**src/rtl/pcm_stream_buffer_pkg.sv**
```systemverilog
// pcm_stream_buffer_pkg: shared widths, default sizes and playback FSM states
package pcm_stream_buffer_pkg;
  localparam int SAMPLE_W    = 16;
  localparam int DEPTH_DEF   = 64;
  localparam int PREFILL_DEF = 16;
  localparam int UCNT_W      = 8;
  typedef enum logic {ST_PREFILL, ST_PLAY} state_e;
endpackage

```
**src/rtl/pcm_fifo.sv**
```systemverilog
// pcm_fifo: synchronous single-clock FIFO with zero-latency head read
//   clk, rst_b      : clock, synchronous active-low reset (empties FIFO)
//   push, din       : write request and data; accepted when not full or when a pop occurs
//   pop, dout       : read request and current head; ignored when empty
//   full, empty     : occupancy flags
//   count           : occupancy, 0..DEPTH
module pcm_fifo #(
  parameter int W = 16,
  parameter int DEPTH = 64,
  localparam int AW = $clog2(DEPTH)
) (
  input  logic         clk,
  input  logic         rst_b,
  input  logic         push,
  input  logic [W-1:0] din,
  input  logic         pop,
  output logic [W-1:0] dout,
  output logic         full,
  output logic         empty,
  output logic [AW:0]  count
);
  logic [W-1:0]  mem_q [DEPTH];
  logic [AW-1:0] wptr_q, rptr_q;
  logic [AW:0]   count_q;
  logic          do_push, do_pop;
  always_comb begin
    empty   = count_q == '0;
    full    = count_q == (AW+1)'(DEPTH);
    do_pop  = pop & ~empty;
    do_push = push & (~full | do_pop);
    dout    = mem_q[rptr_q];
    count   = count_q;
  end
  always_ff @(posedge clk) begin
    if (!rst_b) begin
      wptr_q  <= '0;
      rptr_q  <= '0;
      count_q <= '0;
    end else begin
      wptr_q  <= wptr_q + AW'(do_push);
      rptr_q  <= rptr_q + AW'(do_pop);
      count_q <= count_q + (AW+1)'(do_push) - (AW+1)'(do_pop);
    end
  end
  // storage is left unreset so it maps onto RAM; writes are blocked during reset
  always_ff @(posedge clk) if (rst_b && do_push) mem_q[wptr_q] <= din;
endmodule

```
**src/rtl/pcm_stream_buffer.sv**
```systemverilog
// pcm_stream_buffer: capture/playback sample buffering between AC97 PCM strobes and a stream client
//   clock_27mhz, reset_b           : clock, synchronous active-low reset
//   ready, audio_in_data           : codec sample strobe and captured sample
//   audio_out_data                 : registered playback sample for the codec
//   cap_data/cap_valid/cap_ready   : capture stream out
//   play_data/play_valid/play_ready: playback stream in
//   cap_overflow, play_underrun    : sticky error flags
//   underrun_count, clear_flags    : saturating starve count, flag/count clear
module pcm_stream_buffer
  import pcm_stream_buffer_pkg::*;
#(
  parameter int DEPTH = DEPTH_DEF,
  parameter int PREFILL = PREFILL_DEF,
  localparam int AW = $clog2(DEPTH)
) (
  input  logic                clock_27mhz,
  input  logic                reset_b,
  input  logic                ready,
  input  logic [SAMPLE_W-1:0] audio_in_data,
  output logic [SAMPLE_W-1:0] audio_out_data,
  output logic [SAMPLE_W-1:0] cap_data,
  output logic                cap_valid,
  input  logic                cap_ready,
  input  logic [SAMPLE_W-1:0] play_data,
  input  logic                play_valid,
  output logic                play_ready,
  output logic                cap_overflow,
  output logic                play_underrun,
  output logic [UCNT_W-1:0]   underrun_count,
  input  logic                clear_flags
);
  state_e              state_q, state_d;
  logic [SAMPLE_W-1:0] audio_q, audio_d, play_head;
  logic                ovf_q, ovf_d, und_q, und_d;
  logic [UCNT_W-1:0]   ucnt_q, ucnt_d;
  logic                cap_full, cap_empty, cap_pop, ovf_ev;
  logic                play_full, play_empty, play_push, play_pop, und_ev;
  logic [AW:0]         cap_count, play_count;
  pcm_fifo #(.W(SAMPLE_W), .DEPTH(DEPTH)) u_cap (
    .clk(clock_27mhz), .rst_b(reset_b), .push(ready), .din(audio_in_data),
    .pop(cap_pop), .dout(cap_data), .full(cap_full), .empty(cap_empty), .count(cap_count)
  );
  pcm_fifo #(.W(SAMPLE_W), .DEPTH(DEPTH)) u_play (
    .clk(clock_27mhz), .rst_b(reset_b), .push(play_push), .din(play_data),
    .pop(play_pop), .dout(play_head), .full(play_full), .empty(play_empty), .count(play_count)
  );
  always_comb begin
    cap_valid  = ~cap_empty;
    cap_pop    = cap_valid & cap_ready;
    ovf_ev     = ready & cap_full & ~cap_pop;
    // playback push is refused whenever full, even if the strobe pops this cycle
    play_ready = ~play_full;
    play_push  = play_valid & ~play_full;
    play_pop   = (state_q == ST_PLAY) & ready & ~play_empty;
    und_ev     = (state_q == ST_PLAY) & ready & play_empty;
    state_d    = (state_q == ST_PREFILL) ? ((play_count >= (AW+1)'(PREFILL)) ? ST_PLAY : ST_PREFILL)
                                         : (und_ev ? ST_PREFILL : ST_PLAY);
    audio_d    = ready ? (play_pop ? play_head : '0) : audio_q;
    // a set event wins over clear, so a clear coinciding with a starve leaves count at 1
    ovf_d      = ovf_ev | (ovf_q & ~clear_flags);
    und_d      = und_ev | (und_q & ~clear_flags);
    ucnt_d     = und_ev ? (clear_flags ? UCNT_W'(1) : (&ucnt_q ? ucnt_q : ucnt_q + 1'b1))
                        : (clear_flags ? '0 : ucnt_q);
  end
  always_ff @(posedge clock_27mhz) begin
    if (!reset_b) begin
      state_q <= ST_PREFILL;
      audio_q <= '0;
      ovf_q   <= 1'b0;
      und_q   <= 1'b0;
      ucnt_q  <= '0;
    end else begin
      state_q <= state_d;
      audio_q <= audio_d;
      ovf_q   <= ovf_d;
      und_q   <= und_d;
      ucnt_q  <= ucnt_d;
    end
  end
  assign audio_out_data = audio_q;
  assign cap_overflow   = ovf_q;
  assign play_underrun  = und_q;
  assign underrun_count = ucnt_q;
endmodule
```
**config.mk**
```make
export PLATFORM = ihp-sg13g2
export DESIGN_NAME = pcm_stream_buffer
export DESIGN_NICKNAME = d
export VERILOG_FILES = /design/src/rtl/pcm_stream_buffer_pkg.sv /design/src/rtl/pcm_fifo.sv /design/src/rtl/pcm_stream_buffer.sv
export SDC_FILE = /design/constraint.sdc
export NUM_CORES = 2
export LEC_CHECK = 0
export ABC_CLOCK_PERIOD_IN_PS = 2500
export BUFFER_PORTS_ARGS = -buffer_cell sg13g2_buf_2
export CORE_ASPECT_RATIO = 1.4
export CORE_UTILIZATION = 60
export DETAILED_ROUTE_END_ITERATION = 8
export GPL_TIMING_DRIVEN = 1
export HOLD_SLACK_MARGIN = 0.12
export PLACE_DENSITY = 0.8
export SLEW_MARGIN = 5
export SYNTH_ARGS = -nofsm -noshare
export SYNTH_HDL_FRONTEND = slang
export SYNTH_HIERARCHICAL = 1
export SYNTH_SLANG_ARGS = --single-unit
```
**constraint.sdc**
```tcl
create_clock -name clock_27mhz -period 2.5 [get_ports clock_27mhz]
set_input_delay 0.25 -clock clock_27mhz [delete_from_list [all_inputs] [get_ports clock_27mhz]]
set_output_delay 0.25 -clock clock_27mhz [all_outputs]
set_load 0.02 [all_outputs]
```
**ihp-sg13g2_excerpts/config.mk**
```make
# Excerpt of ihp-sg13g2/config.mk
# The design's config.mk overrides what is set with ?=.
export DONT_USE_CELLS += \
sg13g2_lgcp_1 \
sg13g2_sighold \
sg13g2_slgcp_1 \
sg13g2_dfrbp_2
export IO_PLACER_V ?= Metal2
export IO_PLACER_H ?= Metal3
export MIN_ROUTING_LAYER    ?= Metal2
export MAX_ROUTING_LAYER    ?= Metal5
```
**ihp-sg13g2_excerpts/tech.lef**
```lef
# Excerpt of ihp-sg13g2/lef/sg13g2_tech.lef
LAYER Metal2
  TYPE ROUTING ;
  DIRECTION VERTICAL ;
  PITCH 0.48 ;
  WIDTH 0.20 ;
END Metal2
LAYER Metal3
  TYPE ROUTING ;
  DIRECTION HORIZONTAL ;
  PITCH 0.42 ;
  WIDTH 0.20 ;
END Metal3
LAYER Metal4
  TYPE ROUTING ;
  DIRECTION VERTICAL ;
  PITCH 0.48 ;
  WIDTH 0.20 ;
END Metal4
LAYER Metal5
  TYPE ROUTING ;
  DIRECTION HORIZONTAL ;
  PITCH 0.42 ;
  WIDTH 0.20 ;
END Metal5
# Excerpt of ihp-sg13g2/lef/sg13g2_stdcell.lef
SITE CoreSite
  CLASS CORE ;
  SIZE 0.48 BY 3.78 ;
END CoreSite
```
**ihp-sg13g2_excerpts/setRC.tcl**
```tcl
# Excerpt of ihp-sg13g2/setRC.tcl
# kohm/um and pF/um, for estimates until the routed wires are extracted.
set_layer_rc -layer Metal2 -resistance 2.53519E-03 -capacitance 1.69121E-04
set_layer_rc -layer Metal3 -resistance 1.54329E-03 -capacitance 1.82832E-04
set_layer_rc -layer Metal4 -resistance 6.31424E-04 -capacitance 1.66454E-04
set_layer_rc -layer Metal5 -resistance 6.84051E-04 -capacitance 8.57431E-05
set_wire_rc -signal -resistance 2.07259E-03 -capacitance 1.73072E-04
set_wire_rc -clock -resistance 2.48603E-03 -capacitance 1.44812E-04
```
**ihp-sg13g2_excerpts/cells.lib**
```liberty
/* Parts of the Liberty data used for synthesis and timing (excerpt, values as in the source).
   Cells: for some kinds of gate, the type with the most total area after synthesis. It also covers
   part of the worst setup path after synthesis. Delay tables are given for some arcs of that path.
   The other tables are samples, cut to their first index points. Everything else is left out. */
/* ihp-sg13g2/lib/sg13g2_stdcell_typ_1p20V_25C.lib */
library (sg13g2_stdcell_typ_1p20V_25C) {
  delay_model : table_lookup;
  capacitive_load_unit (1,pf);
  leakage_power_unit : "1pW";
  time_unit : "1ns";
  voltage_unit : "1V";
  nom_temperature : 25;
  nom_voltage : 1.2;
  operating_conditions (sg13g2_stdcell_typ_1p20V_25C) {
    process : 1;
    temperature : 25;
    voltage : 1.2;
  }
  lu_table_template (TIMING_DELAY_7x7ds1) {
    variable_1 : input_net_transition;
    variable_2 : total_output_net_capacitance;
  }
  power_lut_template (passive_POWER_7x1ds1) {
    variable_1 : input_transition_time;
  }
  cell (sg13g2_a22oi_1) {
    area : 10.8486;
    cell_leakage_power : 138.865;
    pin (Y) {
      direction : "output";
      function : "!((A1*A2)+(B1*B2))";
    }
    pin (A1) {
      direction : "input";
      capacitance : 0.00310361;
    }
    pin (A2) {
      direction : "input";
      capacitance : 0.00309569;
    }
    pin (B1) {
      direction : "input";
      capacitance : 0.00303787;
    }
    pin (B2) {
      direction : "input";
      capacitance : 0.00301539;
    }
  }
  cell (sg13g2_buf_16) {
    area : 45.36;
    pin (X) {
      direction : "output";
      function : "A";
      timing () {
        related_pin : "A";
        timing_sense : positive_unate;
        timing_type : combinational;
        cell_fall (TIMING_DELAY_7x7ds1) {
          index_1 ("0.0186, 0.0966, 0.174, 0.3294, 0.6408, 1.263, 2.5074");
          index_2 ("0.001, 0.3744, 0.624, 1.0368, 1.728, 2.88, 4.8");
          values ( \
            "0.0631229, 0.12956, 0.165312, 0.223308, 0.320019, 0.480939, 0.749005", \
            "0.100157, 0.167888, 0.203552, 0.261638, 0.358405, 0.519348, 0.78702", \
            "0.124746, 0.194519, 0.230303, 0.288416, 0.385101, 0.546034, 0.813954", \
            "0.160312, 0.234926, 0.270804, 0.328902, 0.425571, 0.586231, 0.854067", \
            "0.208986, 0.292811, 0.329244, 0.386726, 0.482565, 0.643289, 0.910704", \
            "0.26891, 0.367907, 0.406347, 0.464199, 0.560185, 0.719694, 0.985989", \
            "0.346639, 0.465055, 0.50836, 0.569306, 0.66554, 0.826143, 1.0922" \
          );
        }
      }
    }
    pin (A) {
      direction : "input";
      capacitance : 0.0170499;
    }
  }
  cell (sg13g2_buf_8) {
    area : 23.5872;
    cell_leakage_power : 692.69;
    pin (X) {
      direction : "output";
      function : "A";
    }
    pin (A) {
      direction : "input";
      capacitance : 0.00856578;
    }
  }
  cell (sg13g2_dfrbpq_1) {
    area : 48.9888;
    cell_leakage_power : 510.516;
    pin (Q) {
      direction : "output";
      function : "IQ";
      timing () {
        related_pin : "CLK";
        timing_sense : non_unate;
        timing_type : rising_edge;
        cell_rise (TIMING_DELAY_7x7ds1) {
          index_1 ("0.0186, 0.0966, 0.174, 0.3294, 0.6408, 1.263, 2.5074");
          index_2 ("0.001, 0.0234, 0.039, 0.0648, 0.108, 0.18, 0.3");
          values ( \
            "0.156312, 0.221556, 0.264872, 0.336742, 0.456284, 0.655461, 0.98727", \
            "0.193883, 0.259702, 0.303134, 0.374646, 0.494267, 0.693571, 1.02603", \
            "0.219552, 0.28525, 0.328671, 0.400172, 0.519756, 0.718981, 1.05283", \
            "0.258003, 0.323679, 0.367198, 0.438686, 0.558207, 0.75734, 1.0894", \
            "0.313349, 0.378983, 0.422406, 0.494019, 0.613563, 0.812697, 1.14462", \
            "0.389671, 0.455303, 0.498808, 0.570266, 0.689911, 0.889149, 1.22102", \
            "0.492522, 0.55849, 0.601935, 0.673454, 0.793027, 0.992345, 1.32417" \
          );
        }
      }
    }
    pin (CLK) {
      direction : "input";
      capacitance : 0.00276968;
      internal_power () {
        rise_power (passive_POWER_7x1ds1) {
          index_1 ("0.0186, 0.0966, 0.174");
          values ( \
            "0.0110468, 0.0106605, 0.0106869" \
          );
        }
      }
    }
    pin (D) {
      direction : "input";
      capacitance : 0.00141962;
    }
    pin (RESET_B) {
      direction : "input";
      capacitance : 0.00508666;
    }
    ff (IQ,IQN) {
      clear : "RESET_B'";
      clocked_on : "CLK";
      next_state : "D";
    }
  }
  cell (sg13g2_mux2_1) {
    area : 18.144;
    cell_leakage_power : 246.339;
    pin (X) {
      direction : "output";
      function : "(!S*A0)+(S*A1)";
    }
    pin (A0) {
      direction : "input";
      capacitance : 0.00278055;
    }
    pin (A1) {
      direction : "input";
      capacitance : 0.00288461;
    }
    pin (S) {
      direction : "input";
      capacitance : 0.00505031;
    }
  }
  cell (sg13g2_o21ai_1) {
    area : 9.072;
    cell_leakage_power : 126.64;
    pin (Y) {
      direction : "output";
      function : "!((A1+A2)*B1)";
    }
    pin (A1) {
      direction : "input";
      capacitance : 0.00337155;
    }
    pin (A2) {
      direction : "input";
      capacitance : 0.0033406;
    }
    pin (B1) {
      direction : "input";
      capacitance : 0.00320963;
    }
  }
}
```
* Cells and area after synthesis, for the excerpt's cell types
Instances and area:
- dfrbpq_1 | number 2113, area 103513.3 µm²
- mux2_1 | number 2078, area 37703.2 µm²
- buf_8 | number 160, area 3774.0 µm²
- buf_16 | number 36, area 1633.0 µm²
- a22oi_1 | number 124, area 1345.2 µm²
- o21ai_1 | number 120, area 1088.6 µm²
- types not in the excerpt (29) | number 2003, area 33288.8 µm²
- all cells | number 6634, area 182346.1 µm²

* Worst setup path after synthesis, arc by arc
No wires, ideal clock.
Start of the path: kind register -> register, launch clock arrival 0.0000 ns
Arc by arc:
- dfrbpq_1 | arc CLK->Q, edges rise->rise, input slew 0.0000 ns, load 0.0068 pF, cell delay 0.1642 ns
- buf_4 | arc A->X, edges rise->rise, input slew 0.0394 ns, load 0.0115 pF, cell delay 0.0906 ns
- nor2_1 | arc A->Y, edges rise->fall, input slew 0.0299 ns, load 0.0141 pF, cell delay 0.0608 ns
- nand4_1 | arc D->Y, edges fall->rise, input slew 0.0565 ns, load 0.0023 pF, cell delay 0.0545 ns
- buf_1 | arc A->X, edges rise->rise, input slew 0.0410 ns, load 0.0216 pF, cell delay 0.1198 ns
- inv_1 | arc A->Y, edges rise->fall, input slew 0.0967 ns, load 0.0107 pF, cell delay 0.0737 ns
- nor3_2 | arc C->Y, edges fall->rise, input slew 0.0528 ns, load 0.0242 pF, cell delay 0.1629 ns
- buf_2 | arc A->X, edges rise->rise, input slew 0.1873 ns, load 0.0304 pF, cell delay 0.1676 ns
- buf_2 | arc A->X, edges rise->rise, input slew 0.0762 ns, load 0.0145 pF, cell delay 0.1046 ns
- o21ai_1 | arc A1->Y, edges rise->fall, input slew 0.0432 ns, load 0.0036 pF, cell delay 0.0659 ns
- buf_4 | arc A->X, edges fall->fall, input slew 0.0435 ns, load 0.0252 pF, cell delay 0.0912 ns
- buf_16 | arc A->X, edges fall->fall, input slew 0.0347 ns, load 0.0579 pF, cell delay 0.0810 ns
- buf_16 | arc A->X, edges fall->fall, input slew 0.0272 ns, load 0.0269 pF, cell delay 0.0718 ns
- nor3_1 | arc B->Y, edges fall->rise, input slew 0.0213 ns, load 0.0087 pF, cell delay 0.1407 ns
- buf_8 | arc A->X, edges rise->rise, input slew 0.1492 ns, load 0.0479 pF, cell delay 0.1294 ns
- buf_16 | arc A->X, edges rise->rise, input slew 0.0424 ns, load 0.0510 pF, cell delay 0.0774 ns
- mux2_1 | arc S->X, edges rise->fall, input slew 0.0276 ns, load 0.0014 pF, cell delay 0.1437 ns
End of the path: arrival time 1.7997 ns, data required time 2.3777 ns, path slack 0.5780 ns

==> flow_summary.json <==
{
  "status": "finished, violations left",
  "synth_cell_type_count": 35,
  "fmax_mhz": 385,
  "ys.flop_type": "dfrbpq_1",
  "grt_antenna_before_repair": 7,
  "peakVddDrop_uv": 14700,
  "violations": "fanout limit, setup timing",
  "critPathLaunchType": "flop",
  "worst_slew_pin_slew_ps": 807,
  "viasPerCell": 6.61,
  "cts_tree": "done",
  "cts.clk_slew.worst_paths_ps": 20,
  "grt_max_degree": 17,
  "fin_skew_ps": 18.6,
  "ios": 82,
  "finalMaxSlewViolations": 0,
  "ys_seq_area_share_pct": 56.8,
  "htreeDepth": 6,
  "drt_first_pass_iters": 5,
  "leakagePower_uw": 7.13,
  "grt_pass1_vias": 65325,
  "drv_fanout": 1,
  "fp.dieW_um": 501,
  "syn_inst": 6634,
  "synth_comb_area_leader": "multiplexers",
  "max_cap_viol_count": 0,
  "place_area_sq_um": 197000,
  "p_per_area_nw_per_um2": 380,
  "synth-compound-area-share_pct": 1.91,
  "design_area_sq_um": 216000,
  "die_area_sq_um": 344000,
  "insertion_delay_ps": 460,
  "holdWs_ps": 311,
  "synth_top_area_share_pct": 56.8,
  "slew_headroom_pct": 67.8,
  "synthSimpleGateAreaFrac_pct": 3.79,
  "grtUsageTotal_pct": 14.0,
  "port_buffers": 81,
  "finalCriticalPeriod_ps": 2600,
  "initial_core_util_pct": 60.2,
  "cts-root-buf": "buf_16",
  "fp.dieH_um": 687,
  "post_drt_wl_per_cell_um": 40.2,
  "r2r_start": "u_play/count[2]",
  "drive_above_1_share_pct": 9.26,
  "grt_overflow": 0,
  "finalSetupViolCount": 3,
  "clockBufferDepth": 4,
  "cp_data_arrival_time_ps": 2350,
  "cts.sink_count": 2113,
  "path_max_fanout": 7,
  "synthXorXnorAreaFrac_pct": 0.143,
  "nWellTaps": 0,
  "syn_area_sq_um": 182000,
  "drt_iter0_markers": 4647,
  "cts_inserted_buffers": 346,
  "routed-via-count": 63332,
  "place.gp.congestion": 0.538,
  "hold_depth": 2,
  "holdCritPathClass": "reg2reg",
  "antenna_left": 0,
  "postLayoutSetupSlackWorst_ps": -101,
  "fp-row-count": 172,
  "yosys_warnings": 5,
  "post-route-period-util_pct": 104,
  "reg2reg_depth": 14,
  "path_class": "reg2out",
  "grt_pass1_wl_um": 552000,
  "grt_setup_unrepaired": "yes",
  "ys_ff_latch": 2113,
  "avgSynthCellArea_sq_um": 27.5,
  "syn2layout_area_growth_pct": 18.7,
  "endpoint_kind": "output port",
  "synth_area_leader_cell": "dfrbpq_1",
  "min_from": "underrun_count[3]",
  "routed_wl_um": 386000,
  "nets": 9592,
  "place_hpwl_um": 295000,
  "final_hold_viol_count": 0,
  "drc": 0,
  "startpoint": "u_cap/rptr_q[2]",
  "antenna_cells": 0,
  "crit_required_ps": 2250,
  "core_area_sq_um": 303000,
  "yosys-top-cells-area": "dfrbpq_1 57%, mux2_1 21%, mux4_1 11%",
  "synthMuxAreaShare_pct": 31.4
}
timing repair:
action,CTS,global route
endpoints found under the setup margin,54,318
pin swaps,37,44
hold buffers,36,0
gates resized for setup,164,71
setup buffers,19,24
hold endpoints to repair,177,0
logic make-up after synthesis:
logic type	Yosys count
muxes	2592
and+or+nand+nor	741
other	3
DFF	2113
buffers and inverters	823
xor gates and xnor gates	18
AOI/OAI and AO/OA	344
cell usage after synthesis, drive strengths merged (68+ instances only):
master  number
a21oi       68
a22oi      124
buf        778
dfrbpq    2113
mux2      2078
mux4       514
nand2      113
nand2b      81
nand3       70
nor2       121
nor3       101
o21ai      120
or3         78
where the power goes:
part           internal (uW)  switching (uW)
registers              46600             217
clock network          21800           10600
logic                   1130            1830
registers in the layout, summed over array words and instances, names as in the netlist:
register / cells
audio_out_data: 16
cap_overflow: 1
play_underrun: 1
state_q: 1
u_cap/count: 7
u_cap/mem_q: 1024
u_cap/rptr_q: 6
u_cap/wptr_q: 6
u_play/count: 7
u_play/mem_q: 1024
u_play/rptr_q: 6
u_play/wptr_q: 6
underrun_count: 8
area by class of cell:
class | count | area, sq um
sequential | 2113 | 104000
fill | 11432 | 86300
multi-input combinational | 3695 | 68200
clock buffer | 374 | 17000
tie | 2113 | 15300
timing repair buffer | 1240 | 12100
inverter | 45 | 254
clock inverter | 1 | 5.44
path summary, 6_finish.rpt:
path,end,slack (ps)
max,cap_data[12],-100
min,underrun_count[3],310
max reg2reg,u_play/mem_q[7][11],150
min reg2reg,underrun_count[3],310
stage by stage:
| step | utilization [%] | total power (uW) | std cells | setup WS [ps] | TNS, ps |
|---|---|---|---|---|---|
| 2_1_floorplan | - | 48800 | 8744 | 578 | 0 |
| 3_3_place_gp | 65.0 | 49800 | 9131 | -134 | -1040 |
| 3_5_place_dp | 65.0 | 49900 | 9131 | -266 | -2420 |
| 4_1_cts | 71.3 | 81900 | 9560 | -239 | -2160 |
| 5_1_grt | 71.5 | 83500 | 9581 | -266 | -2930 |
| 6_report | 71.5 | 82100 | 9581 | -101 | -135 |
critical path, stage by stage (launching register included):
cell      delay [ps]
dfrbpq_2         210
buf_8            100
buf_4            130
buf_8            110
buf_8            100
mux2_1           180
a221oi_1         190
nor4_1            90
o21ai_1          360
o21ai_1          200
buf_2            120
buf_2            100
routing by layer:
layer   vias up  GRT usage, %  wire length [um]
Metal1    30340             -                 -
Metal4       44          2.31             33500
Metal5        -        0.0158               450
Metal2    30509          37.4            213000
Metal3     2439          18.2            139000
cell usage in the layout (no fill, tap or decap), drive strengths merged:
master,instances
a21o,16
a21oi,68
a221oi,16
a22oi,124
and2,36
and3,11
and4,12
buf,1578
dfrbpq,2113
dlygate4sd3,36
inv,46
mux2,2078
mux4,514
nand2,113
nand2b,81
nand3,70
nand3b,5
nand4,22
nor2,121
nor2b,46
nor3,101
nor4,15
o21ai,120
or2,22
or3,78
or4,8
tiehi,2113
xnor2,16
xor2,2
Note: power is estimated with default switching activity, not from simulation.
